<file path="config.mk">
export PLATFORM = asap7
export DESIGN_NAME = seq_divider_32_16
export DESIGN_NICKNAME = d
export VERILOG_FILES = /design/src/rtl/seq_div_pkg.sv /design/src/rtl/seq_divider_32_16_div_step.sv /design/src/rtl/seq_divider_32_16.sv
export SDC_FILE = /design/constraint.sdc
export NUM_CORES = 1
export LEC_CHECK = 0
export BUFFER_PORTS_ARGS = -buffer_cell BUFx2_ASAP7_75t_R
export CAP_MARGIN = 20
export CORE_MARGIN = 1
export CORE_UTILIZATION = 40
export CORNER = TC
export CTS_CLUSTER_SIZE = 28
export DETAILED_ROUTE_END_ITERATION = 8
export PLACE_DENSITY_LB_ADDON = 0.12
export SLEW_MARGIN = 20
export SYNTH_ARGS = -nofsm -noshare
export SYNTH_HDL_FRONTEND = slang
export SYNTH_HIERARCHICAL = 1
export SYNTH_MINIMUM_KEEP_SIZE = 0
export SYNTH_SLANG_ARGS = --single-unit
</file>
<file path="constraint.sdc">
# times in ps, capacitances in fF
create_clock -name clk -period 1020 [get_ports clk]
set_input_delay 153 -clock clk [delete_from_list [all_inputs] [get_ports clk]]
set_output_delay 153 -clock clk [all_outputs]
set_load 2 [all_outputs]
</file>
<file path="src/rtl/seq_div_pkg.sv">
// Shared types and helpers for the sequential restoring divider.
package seq_div_pkg;

    localparam int DW_N_DEF = 32;
    localparam int DW_D_DEF = 16;

    typedef enum logic [1:0] {
        IDLE = 2'b00,
        CALC = 2'b01,
        DONE = 2'b10
    } state_t;

    // Bits needed to count 0..value-1 (value >= 2).
    function automatic int clog2(input int value);
        int result;
        result = 0;
        while ((1 << result) < value) begin
            result++;
        end
        return result;
    endfunction

endpackage

</file>
<file path="src/rtl/seq_divider_32_16_div_step.sv">
// One radix-2 restoring step: shift in the next dividend bit, subtract the divisor if it fits.
module div_step
    import seq_div_pkg::*;
#(
    parameter int DW_D = DW_D_DEF
) (
    input  logic [DW_D:0]   rem_in,
    input  logic [DW_D-1:0] divisor,
    input  logic            bit_in,
    output logic [DW_D:0]   rem_out,
    output logic            q_bit
);

    logic [DW_D+1:0] shifted;
    logic [DW_D:0]   diff;

    // The full shifted width takes part in the compare so a carry out of the
    // partial remainder can never be mistaken for a smaller value.
    always_comb begin
        shifted = {rem_in, bit_in};
        diff    = shifted[DW_D:0] - {1'b0, divisor};
        q_bit   = (shifted >= {2'b00, divisor});
        rem_out = q_bit ? diff : shifted[DW_D:0];
    end

endmodule

</file>
<file path="src/rtl/seq_divider_32_16.sv">
// Iterative 32/16 restoring divider with valid/ready handshakes, one quotient bit per cycle.
// Define SEQ_DIV_SIGNED_EN for two's-complement operands (truncating division).
module seq_divider_32_16
    import seq_div_pkg::*;
#(
    parameter int DW_N = DW_N_DEF,
    parameter int DW_D = DW_D_DEF
) (
    input  logic            clk,
    input  logic            rst,
    input  logic            in_valid,
    output logic            in_ready,
    input  logic [DW_N-1:0] dividend,
    input  logic [DW_D-1:0] divisor,
    output logic            out_valid,
    input  logic            out_ready,
    output logic [DW_N-1:0] quotient,
    output logic [DW_D-1:0] remainder,
    output logic            div_by_zero
);

    localparam int CW = (clog2(DW_N) < 1) ? 1 : clog2(DW_N);

    state_t          state, state_next;
    logic            accept, last_step;
    logic [CW-1:0]   count;
    logic [DW_N-1:0] dq;
    logic [DW_D:0]   rem;
    logic [DW_D-1:0] dvsr;
    logic [DW_D-1:0] dz_rem;
    logic            dz_flag;

    logic [DW_D:0]   rem_next;
    logic            q_bit;
    logic [DW_N-1:0] dividend_mag, quot_mag, quot_final;
    logic [DW_D-1:0] divisor_mag, rem_mag, rem_final;

    div_step #(.DW_D(DW_D)) u_step (
        .rem_in  (rem),
        .divisor (dvsr),
        .bit_in  (dq[DW_N-1]),
        .rem_out (rem_next),
        .q_bit   (q_bit)
    );

    // dq shifts dividend bits out at the top while quotient bits enter at the bottom.
    assign quot_mag = {dq[DW_N-2:0], q_bit};
    assign rem_mag  = rem_next[DW_D-1:0];

`ifdef SEQ_DIV_SIGNED_EN
    logic neg_q, neg_r;

    assign dividend_mag = dividend[DW_N-1] ? -dividend : dividend;
    assign divisor_mag  = divisor[DW_D-1]  ? -divisor  : divisor;
    assign quot_final   = neg_q ? -quot_mag : quot_mag;
    assign rem_final    = neg_r ? -rem_mag  : rem_mag;

    always_ff @(posedge clk) begin
        if (rst) begin
            neg_q <= 1'b0;
            neg_r <= 1'b0;
        end else if (accept) begin
            neg_q <= dividend[DW_N-1] ^ divisor[DW_D-1];
            neg_r <= dividend[DW_N-1];
        end
    end
`else
    assign dividend_mag = dividend;
    assign divisor_mag  = divisor;
    assign quot_final   = quot_mag;
    assign rem_final    = rem_mag;
`endif

    always_ff @(posedge clk) begin
        if (rst) begin
            state <= IDLE;
        end else begin
            state <= state_next;
        end
    end

    always_comb begin
        // NOTE: every output gets a default first so no path through the case infers a latch.
        state_next = state;
        in_ready   = 1'b0;
        out_valid  = 1'b0;
        accept     = 1'b0;
        last_step  = 1'b0;
        unique case (state)
            IDLE: begin
                in_ready = 1'b1;
                if (in_valid) begin
                    accept     = 1'b1;
                    state_next = CALC;
                end
            end
            CALC: begin
                if (count == '0) begin
                    last_step  = 1'b1;
                    state_next = DONE;
                end
            end
            DONE: begin
                out_valid = 1'b1;
                if (out_ready) begin
                    state_next = IDLE;
                end
            end
            default: state_next = IDLE;
        endcase
    end

    // NOTE: non-blocking assignments so every register samples the values from before the edge.
    always_ff @(posedge clk) begin
        if (rst) begin
            count       <= '0;
            dq          <= '0;
            rem         <= '0;
            dvsr        <= '0;
            dz_rem      <= '0;
            dz_flag     <= 1'b0;
            quotient    <= '0;
            remainder   <= '0;
            div_by_zero <= 1'b0;
        end else if (accept) begin
            count   <= CW'(DW_N - 1);
            dq      <= dividend_mag;
            rem     <= '0;
            dvsr    <= divisor_mag;
            dz_rem  <= dividend[DW_D-1:0];
            dz_flag <= (divisor == '0);
        end else if (state == CALC) begin
            dq  <= quot_mag;
            rem <= rem_next;
            if (last_step) begin
                // A zero divisor still runs the full schedule; only the result is overridden.
                quotient    <= dz_flag ? '1 : quot_final;
                remainder   <= dz_flag ? dz_rem : rem_final;
                div_by_zero <= dz_flag;
            end else begin
                count <= count - 1'b1;
            end
        end
    end

endmodule

</file>
---- Word-level counts from Yosys, hierarchy flattened ----
Index checks and enable logic that the tools add are counted.
word-level totals
  input port bits ......................... 52
  register bits ........................... 138
  word-level logic and storage cells ...... 46
  output and inout port bits .............. 51
cells by class
  multiplexer cells ....................... 18
  bitwise gates (word level) .............. 1
  add/subtract/negate cells ............... 2
  reductions and logical operators ........ 8
  equal/unequal tests ..................... 6
  $lt $le $gt $ge ......................... 1
operators with widths
  kind                                                                    number
  32-bit 2-to-1 mux                                                       3
  18-bit by 16-bit >= comparator with 1-bit output                        1
  17-bit 2-to-1 mux                                                       1
  17-bit by 16-bit subtractor with 17-bit output                          1
  16-bit zero test                                                        1
  16-bit 2-to-1 mux                                                       1
  5-bit 2-to-1 mux                                                        3
  2-bit inequality test (second input constant)                           4
  1-bit 2-to-1 mux                                                        6
  2-bit 2-to-1 mux                                                        3
  2-bit one-hot mux with 3 select lines                                   1
  3-bit AND reduction                                                     2
  5-bit zero test                                                         1
  5-bit by 1-bit subtractor with 5-bit output (second input constant)     1
  2-bit by 1-bit equality test with 1-bit output (second input constant)  1
  2-bit equality test (second input constant)                             1
  2-bit zero test                                                         1
  2-bit AND reduction                                                     1
  2-bit nonzero test                                                      1
  2-bit OR reduction                                                      1
  1-bit NOT                                                               1

---- Longest topological paths before layout ----
Gate-level depths: netlist (run 1).
  depth in word-level cells ............... 6
  gate-level depth with buffers ........... 15

---- Cells and area by module ----
The synthesis (run 1) kept the hierarchy.
by module, submodules not included
  module             area an instance (sq um)  sequential area each (sq um)  instances  cells each
  seq_divider_32_16  90.527                    40.241                        1          668
  div_step           24.378                    0.000                         1          211

---- Least setup slack after synthesis (run 1) ----
No wires, ideal clock.
  path type ............................... reg-to-reg
  start ................................... reg dq[31]
  end ..................................... reg remainder[0]
  library setup time ...................... 20.4 ps
  clock period less this slack ............ 461.1 ps
  required time ........................... 999.6 ps
  arrival ................................. 440.8 ps
  stages on the path, launching flop included .. 16
  path slack .............................. 558.9 ps
  cell sequence ........................... DFFHQNx1 > INVx1 > INVx1 > AND2x2 > FAx1 > MAJx2 > OA211x2 > OA21x2 > AOI211x1 > INVx3 > BUFx6f > AND2x4 > XNOR2x1 > NAND2x1 > OA211x2 > AOI211x1
between the ends
  longest elaborated chain between the ends .. 3
ends and longest elaborated chain
  element                                           line                              text
  start, declared                                   seq_divider_32_16.sv:27           logic [DW_N-1:0] dq;
  start signal, assigned                            seq_divider_32_16.sv:127          dq <= dividend_mag;
  start signal, assigned                            seq_divider_32_16.sv:133          dq <= quot_mag;
  18-bit by 16-bit >= comparator with 1-bit output  seq_divider_32_16_div_step.sv:22  q_bit = (shifted >= {2'b00, divisor});
  net q_bit                                         seq_divider_32_16.sv:34           logic q_bit;
  17-bit 2-to-1 mux                                 seq_divider_32_16_div_step.sv:23  rem_out = q_bit ? diff : shifted[DW_D:0];
  net rem_next[0]                                   seq_divider_32_16.sv:33           logic [DW_D:0] rem_next;
  16-bit 2-to-1 mux                                 seq_divider_32_16.sv:138          remainder <= dz_flag ? dz_rem : rem_final;
  end signal, assigned                              seq_divider_32_16.sv:138
  end, declared                                     seq_divider_32_16.sv:18           output logic [DW_D-1:0] remainder,
The timed path passes the listed nets, and every way through them passes these cells.
A chain may end at the register's enable or synchronous reset.

---- Worst setup path in the final report (run 1) ----
  start ................................... reg state[1]
  end ..................................... out out_valid
between the ends
  longest elaborated chain between the ends .. 2
ends and longest elaborated chain
  element                 line                     text
  start, declared         seq_divider_32_16.sv:24  state_t state, state_next;
  start signal, assigned  seq_divider_32_16.sv:78  state <= state_next;
  2-bit equality test     seq_divider_32_16.sv:89  unique case (state)
  1-bit 2-to-1 mux        seq_divider_32_16.sv:89
  end, declared           seq_divider_32_16.sv:15  output logic out_valid,
No other way between the ends.

==> results of run 1 <==
## per-stage QoR
stage	total power, µW	setup slack [ps]	util [%]	area [µm²]	cells
6_report	537	494	45.3	128	1078
4_1_cts	540	497	45.2	128	1076
5_1_grt	555	477	45.3	128	1078
3_3_place_gp	369	509	42.5	120	1044
3_5_place_dp	369	512	42.5	120	1044
2_1_floorplan	349	559	-	115	879
## critical path: stages, from the launching register on
cell	delay [ps]
DFFHQNx1	109
BUFx3	59
INVx2	48
AND2x2	37
BUFx2	23
## per-layer routing
metal,track usage [%],part of all wire [%],vias up
M2,19.9,42,4394
M1,-,-,3156
M5,2.13,2.8,0
M6,0,0,0
M3,17.1,49,378
M4,2.23,6.6,67
M7,0,0,-
## flip-flops by register name, indices dropped and copies added, names as in the netlist
register / flops
dq: 32
quotient: 32
rem: 17
dvsr: 16
dz_rem: 16
remainder: 16
count: 5
state: 2
div_by_zero: 1
dz_flag: 1
## area by class of cell
| cell class | count | area (µm²) | area share, % |
|---|---|---|---|
| multi-input combinational | 541 | 62.5 | 48.8 |
| timing repair buffer | 110 | 8.27 | 6.46 |
| sequential | 138 | 40.3 | 31.4 |
| clock buffer | 19 | 4.01 | 3.13 |
| clock inverter | 13 | 3.41 | 2.66 |
| tap | 124 | 3.62 | 2.82 |
| inverter | 133 | 5.93 | 4.63 |
## where the power goes
part	total, µW	switching, µW	internal [µW]
clock network	175	81.9	92.6
registers	192	10.0	182
logic	171	88.1	83.0
## kinds of logic after synthesis
| kind of cell | Yosys count | synth area share (%) |
|---|---|---|
| AND/OR/NAND/NOR | 245 | 19.7 |
| AO/OA/AOI/OAI | 254 | 28.9 |
| adder cells (fa/ha/maj) | 6 | 0.749 |
| flip-flops | 138 | 35.0 |
| buffers and inverters | 200 | 10.5 |
| XOR/XNOR | 36 | 5.16 |
## worst max path at each step
stage / to / slack [ps] / start
2_1_floorplan: remainder[0] / 559 / dq[31]
3_3_place_gp: quotient[13] / 509 / state[0]
3_5_place_dp: remainder[14] / 512 / dq[31]
4_1_cts: out_valid / 497 / state[1]
5_1_grt: remainder[14] / 477 / dq[31]
6_report: out_valid / 494 / state[1]
## placed cells by master, fill, tap and decap left out, types with 8 or more instances in the layout
cell        n
AND2x2     30
AND3x1     58
AO21x1     21
AO221x1    21
AO31x2      9
AO32x1     21
AOI211x1   34
AOI21x1    19
AOI22x1    16
BUFx10     17
BUFx2     101
DFFHQNx1  137
INVx1     130
NAND2x1    46
NOR2x1     24
OA211x2    56
OA21x2     40
OAI21x1     8
OR2x2      35
OR3x1      22
OR4x1       8
XNOR2x1    11
XNOR2x2    23
==> flow_summary.ini, run 1 <==
[setup_path]
cp.required_ps = 867
rrSetupSlack_ps = 500
reg2reg_from = dq[31]
critical_path_class = flip-flop to output port
crit-reg2reg-capture = remainder[14]
start_kind = flip-flop
critPathCaptureType = output port
critPathArrivalTime_ps = 373
r2r_cells = 14
cp_max_fo = 22

[sta]
rsz0062_at_grt = no
min_period_ps = 526
report.final.slew_viol_count = 0
setup_viol = 0
hold_viol_final = 0
fin_worst_skew_ps = 7.46
slew_headroom_pct = 30.4
fmaxAchievable_mhz = 1900
post-route-period-util_pct = 51.6
fin_hold_ws_ps = 48.4
finalSetupTns_ps = 0
timing_worst_slew_pin_value_ps = 223

[power_and_ir_drop]
power_density_nw_per_um2 = 4200
ir_drop_v = 0.00134
leakagePower_uw = 0.110

[clock_tree]
cts_resized = 0
cts_hold_buf = 0
cts_setup_buffers = 0
h-tree-depth = 4
clk_latency_ps = 86
clkTransAtPathRegs_ps = 21
numClockSinks = 138
clk_path_buf_depth = 2
cts_tree = built
cts-root-buf = BUFx4
cts_buffers = 17

[routing]
dr_wl_m4_um = 165
vias_per_cell = 7.42
wirelength_um = 2500
drt_iter0_drc = 191
drt-m2-wl_um = 1050
dr.pass1.iters = 6
m3_length_um = 1210
postRouteAntennaNets = 0
vias = 7995
drc = 0
wl_per_cell_um = 2.31

[final_layout]
nFillCells = 1448
layout-drive-gt1-share_pct = 37.6
diodes = 0
layout.nets = 994
syn_to_final_growth_pct = 11.4

[synthesis]
synthTopCellsByArea = DFFHQNx1, OA211x2, AOI211x1
synth.yosys.seq_area_share_pct = 35.0
synth_area_um2 = 115
synthCells = 879
synth_area_per_cell_um2 = 0.131
ys_ff_latch = 138
ys.flop_type = DFFHQNx1
synth_top_cell_by_area = DFFHQNx1
ys_warn_count = 33
synth_cell_types = 48
syn-num-nets = 932
synth_common_cells = DFFHQNx1, INVx1, AND3x1
synth_most_common_cell = DFFHQNx1
async_flop_share_pct = 0
yosysTopAreaCellShare_pct = 35.0

[global_routing]
grt_pass1_wl_um = 3960
overflow = 0
grt.total_usage_pct = 8.49
grt_max_degree = 53
grt_pass1_vias = 7647

[floorplan]
row_count = 62
die_h_um = 18.9
io_pins = 103
dieArea_um2 = 359
start_util_pct = 40.6
dieWidth_um = 18.9
core_area_um2 = 283

[min_path]
min_path_type = flip-flop to flip-flop
holdPathEnd = quotient[3]
min_delay_path_depth = 1
min_from = dq[2]

[placed_design]
place_hpwl_um = 1740
port_buffers = 102
gp_congestion = 0.560

[flow_run]
cap_violations = 0

[status]
outcome = completed
No activity file was read; power rests on OpenSTA's default activity.
==> run 2: changes to the inputs <==
==> constraint.sdc (replaced) <==
# times in ps, capacitances in fF
create_clock -name clk -period 510 [get_ports clk]
set_input_delay 76.5 -clock clk [delete_from_list [all_inputs] [get_ports clk]]
set_output_delay 76.5 -clock clk [all_outputs]
set_load 2 [all_outputs]
==> run 2 against run 1 <==
Via count is 0.50% higher. Global-route usage rose by 0.094 points. Non-clock buffer count grew 10. Count of clock-buffer cells in the layout is 2 higher. Wire length is 1.9% higher. Sequential power increased by 99%. First-iteration DRC count down 13%. Cell area is 0.38% lower. Die area did not move. Utilization fell by 0.17 points.
==> flow_summary.ini, run 2 (synthesis gave the netlist of run 1 again) <==
[status]
outcome = completed

[final_layout]
diodes = 0
final_common_cell = DFFHQNx1
final_cell_mix = DFFHQNx1, INVx1, BUFx2, AND3x1, OA211x2
fin_area_um2 = 128
layout-drive-gt1-share_pct = 38.3
syn_to_final_growth_pct = 11.0
fin_cells = 1088
reg_top3 = dq x32, quotient x32, rem x17
layout.nets = 1004

[sta]
setup_viol = 0
fin_worst_skew_ps = 6.58
timing_worst_slew_pin_value_ps = 237
report.final.slew_viol_count = 0
min_period_ps = 463
rsz0062_at_grt = no
layout_setup_ws_ps = 47.0
post-route-period-util_pct = 90.8
hold_viol_final = 0
finalSetupTns_ps = 0
slew_headroom_pct = 26.1
fmaxAchievable_mhz = 2160
fin_hold_ws_ps = 16.9

[power_and_ir_drop]
swShare_pct = 32.4
leakagePower_uw = 0.111
power_density_nw_per_um2 = 8450
p_clk_share_pct = 32.4
p_int_uw = 729
seqPwrFrac_pct = 35.4
p_switching_uw = 349
combPwrFrac_pct = 32.2
ir_drop_v = 0.00254

[setup_path]
critical_path_class = flip-flop to flip-flop
path_cells = INVx1 > INVx1 > AND2x2 > FAx1 > MAJx2 > OA211x2 > OA21x2 > AOI211x1 > INVx3 > OA31x2 > XOR2x2 > NAND2x1 > OA211x2 > AOI211x1
critPathArrivalTime_ps = 526
crit-reg2reg-capture = remainder[14]
critPathCaptureType = flip-flop
reg2reg_from = dq[31]
cp_max_fo = 15
rrSetupSlack_ps = 47
cp_slowest_cell = DFFHQNx1
r2r_cells = 14
start_kind = flip-flop
cp.required_ps = 573
cpPeakStageDelay_ps = 50

[routing]
postRouteAntennaNets = 0
vias = 8035
wl_per_cell_um = 2.34
vias_per_cell = 7.39
wirelength_um = 2540
drc = 0
drt_iter0_drc = 166
dr.pass1.iters = 4

[global_routing]
grt_max_degree = 50
grt_pass1_wl_um = 3950
grt_pass1_vias = 7473
overflow = 0
grt.total_usage_pct = 8.58

[clock_tree]
h-tree-depth = 4
cts_resized = 0
cts_hold_buf = 0
clkTransAtPathRegs_ps = 17
clk_path_buf_depth = 2
cts_tree = built
cts_setup_buffers = 0
clk_latency_ps = 87
cts_buffers = 17
numClockSinks = 138
cts-root-buf = BUFx4

[min_path]
min_from = out_ready
min_delay_path_depth = 3
holdPathEnd = state[1]
min_path_type = input pin to flip-flop

[placed_design]
place_inst = 1054
place_hpwl_um = 1790
dpl_cell_area_um2 = 121
gp_congestion = 0.581
post-place-ws_ps = 59.0
port_buffers = 102

[floorplan]
dieArea_um2 = 359
dieWidth_um = 18.9
row_count = 62
die_h_um = 18.9
start_util_pct = 40.6
io_pins = 103
core_area_um2 = 283

[flow_run]
cap_violations = 0
-- run 2: changes by cell type in the layout (fill, tap and decap cells not counted) --
cell	previous run	this run
BUFx10	17	16
BUFx24	1	2
BUFx3	7	17
BUFx4f	0	2
CKINVDCx10	1	0
CKINVDCx5p33	3	1
CKINVDCx6p67	3	1
CKINVDCx8	2	0
INVx3	3	4
INVx5	0	2
INVx6	2	4
-- run 2: power groups by stage --
stage	Combinational (µW)	Clock, µW	Sequential, µW
2_1_floorplan	308	0	389
3_3_place_gp	348	0	393
3_5_place_dp	347	0	393
4_1_cts	348	353	382
5_1_grt	364	363	383
6_report	347	349	382
-- run 2: worst max path at each step --
stage / depth (start not counted) / to / start
after floorplan: 15 / remainder[0] / dq[31]
after global placement: 13 / rem[15] / dq[31]
after detailed placement: 13 / rem[15] / dq[31]
after CTS: 14 / remainder[14] / dq[31]
after global routing: 14 / remainder[14] / dq[31]
final: 14 / remainder[14] / dq[31]
-- run 2: area by class of cell --
class                   instances  area (µm²)
clock inverters                11        1.59
flip-flops and latches        138        40.3
fillers                      1468         155
clock buffers                  21        4.48
well taps                     124        3.62
inverters                     133        5.93
multi-input cells             541        62.5
repair buffers                120        9.14
-- run 2: metal layers --
layer	GRT usage, %	routed length [µm]	part of all wire (%)
M4	2.23	156	6.1
M7	0	0	0
M5	2.27	69	2.7
M6	0	0	0
M3	16.9	1230	48
M2	20.4	1090	43
-- run 2: critical path: cells and delay by family (launching register included) --
| kind | cells | cell delay, ps |
|---|---|---|
| fa+ha+maj | 2 | 61 |
| buf+inv | 3 | 73 |
| xor+xnor | 1 | 36 |
| flops | 1 | 50 |
| simple gates | 2 | 35 |
| compound gates | 6 | 185 |
-- run 2: through the flow --
step	util, %	power [µW]
2_1_floorplan	-	697
5_1_grt	45.1	1110
3_5_place_dp	42.8	740
3_3_place_gp	42.8	741
4_1_cts	45.0	1080
6_report	45.1	1080
==> run 3: changes to the inputs <==
--- a/config.mk
+++ b/config.mk
@@ -5,6 +5,7 @@
 export SDC_FILE = /design/constraint.sdc
 export NUM_CORES = 1
 export LEC_CHECK = 0
+export ABC_AREA = 1
 export BUFFER_PORTS_ARGS = -buffer_cell BUFx2_ASAP7_75t_R
 export CAP_MARGIN = 20
 export CORE_MARGIN = 1
==> run 3 against run 2 <==
Wire length about the same. Synthesized area rose by 9.9%. Count of clock-buffer cells in the layout grew 2. Highest routed layer unchanged. Utilization shrank 0.15 points. Setup slack improved by 41 ps.
==> flow_summary.ini, run 3 <==
[global_routing]
grt_pass1_wl_um = 4010
grt.total_usage_pct = 8.13
grt_max_degree = 67
overflow = 0
grt_pass1_vias = 7772

[sta]
rsz0062_at_grt = no
fin_worst_skew_ps = 6.38
post-route-period-util_pct = 82.8
slew_headroom_pct = 38.4
timing_worst_slew_pin_value_ps = 197
min_period_ps = 422
setup_viol = 0
fmaxAchievable_mhz = 2370
finalSetupTns_ps = 0
hold_viol_final = 0
report.final.slew_viol_count = 0

[clock_tree]
cts-root-buf = BUFx4
clk_path_buf_depth = 2
clk_latency_ps = 85
numClockSinks = 138
h-tree-depth = 4
cts_buffers = 17
cts_setup_buffers = 0
clkTransAtPathRegs_ps = 18
cts_hold_buf = 0
cts_resized = 0
cts_tree = built

[synthesis]
synth_most_common_cell = NAND2x1
synth_area_per_cell_um2 = 0.121
synthCells = 1042
synth_common_cells = NAND2x1, INVx1, DFFHQNx1
synth_top_cell_by_area = DFFHQNx1
ys.flop_type = DFFHQNx1
yosysTopAreaCellShare_pct = 31.9
synth_cell_types = 33
synth_area_um2 = 126
synthTopCellsByArea = DFFHQNx1, NAND2x1, OAI21x1
ys_warn_count = 33
ys_ff_latch = 138
synth.yosys.seq_area_share_pct = 31.9
syn-num-nets = 1095
async_flop_share_pct = 0

[final_layout]
final_common_cell = NAND2x1
nFillCells = 1695
fin_area_um2 = 140
final_cell_mix = NAND2x1, INVx1, DFFHQNx1, OAI21x1, BUFx2
layout.nets = 1169
finish.utilization_pct = 44.9
regArea_um2 = 40.3
diodes = 0
multi_input_area_um2 = 73.2
layout-drive-gt1-share_pct = 25.4
reg_top3 = dq x32, quotient x32, rem x17
fin_cells = 1258
syn_to_final_growth_pct = 10.6

[routing]
vias = 8318
vias_per_cell = 6.61
drc = 0
wl_per_cell_um = 2.02
drt_iter0_drc = 103
dr.pass1.iters = 2
postRouteAntennaNets = 0
wirelength_um = 2550

[power_and_ir_drop]
ir_drop_v = 0.00236
swShare_pct = 33.8
combPwrFrac_pct = 28.3
finalPower_uw = 1010
p_switching_uw = 340
p_clk_share_pct = 35.7
leakagePower_uw = 0.127
seqPwrFrac_pct = 36.0
p_int_uw = 667
power_density_nw_per_um2 = 7210

[placed_design]
place_hpwl_um = 1850
place_inst = 1227
port_buffers = 102
dpl_cell_area_um2 = 133
gp_congestion = 0.558

[setup_path]
crit_top_cell = INVx1
critPathArrivalTime_ps = 496
cp_slowest_cell = FAx1
critPathCaptureType = flip-flop
cpPeakStageDelay_ps = 50
cp.required_ps = 584
cp_max_fo = 12
path_cells = INVx1 > INVx1 > NAND2x1 > INVx1 > FAx1 > INVx1 > NOR3x1 > OAI21x1 > AOI21x1 > NOR2x2 > BUFx3 > NAND2x1 > OAI21x1 > AO21x1 > NAND2x1 > AOI21x1
critical_path_class = flip-flop to flip-flop
start_kind = flip-flop

[floorplan]
io_pins = 103
dieWidth_um = 19.8
die_h_um = 19.8
start_util_pct = 40.6
core_area_um2 = 311
row_count = 65
dieArea_um2 = 391

[status]
outcome = completed

[min_path]
min_path_type = input pin to flip-flop

[flow_run]
cap_violations = 0
## run 3: cell count changes after synthesis, sizes merged, moves of 23 or more
cell    before  now
NAND2       47  176
OAI21        8  106
AOI21       19  100
NOR2        25   83
AND3        59    2
OA211       56    1
OR2         35    0
AOI211      34    0
INV        133  165
XOR2         2   25
## run 3: logic make-up after synthesis
kind of cell               after synthesis  share of synthesized area (%)
AOI/OAI and AO/OA                      323                           29.3
and+or+nand+nor                        315                           23.5
buffers and inverters                  225                           10.1
DFF                                    138                           31.9
xor gates and xnor gates                39                           4.95
adders and majority gates                2                          0.266
## run 3: critical path, delay by kind of cell, from the launching register on
family / cells / cell delay, ps
buffers and inverters: 5 / 118
DFF: 1 / 48
and+or+nand+nor: 5 / 106
AOI/OAI and AO/OA: 5 / 86
adders and majority gates: 1 / 50
## run 3: power groups by stage
| stage | combinational (µW) | clock (µW) | sequential, µW |
|---|---|---|---|
| floorplan | 266 | 0 | 370 |
| finish | 285 | 360 | 362 |
| global route | 302 | 373 | 363 |
| CTS | 288 | 363 | 363 |
| detailed placement | 287 | 0 | 373 |
| global placement | 287 | 0 | 373 |
## run 3: layout make-up
| type | count | area share [%] |
|---|---|---|
| multi-input combinational | 679 | 52.4 |
| sequential | 138 | 28.8 |
| timing repair buffer | 115 | 6.33 |
| clock buffer | 23 | 3.60 |
| inverter | 165 | 5.26 |
| clock inverter | 8 | 0.866 |
| tap | 130 | 2.71 |
## run 3: final timing paths
| path | startpoint | endpoint | slack [ps] | cells after the start |
|---|---|---|---|---|
| worst max-delay path | dq[31] | remainder[3] | 88 | 16 |
| worst min-delay path | dividend[24] | dq[24] | 10 | 3 |
| worst max register to register | dq[31] | remainder[3] | 88 | 16 |
| worst min register to register | dz_rem[2] | dz_rem[2] | 54 | 1 |
## run 3: through the flow
stage / hold WS, ps / setup slack [ps]
2_1_floorplan: 52.6 / 134
3_3_place_gp: 54.3 / 98.4
3_5_place_dp: 54.3 / 95.7
4_1_cts: 8.05 / 88.2
5_1_grt: 5.58 / 67.3
6_report: 10.4 / 87.9
## run 3: routing by layer
layer,vias up,wire (µm),track usage (%)
M1,3447,-,-
M2,4547,1150,20.2
M3,251,1190,15.5
M4,73,133,2.08
M5,0,67,1.89
M6,0,0,0
M7,-,0,0
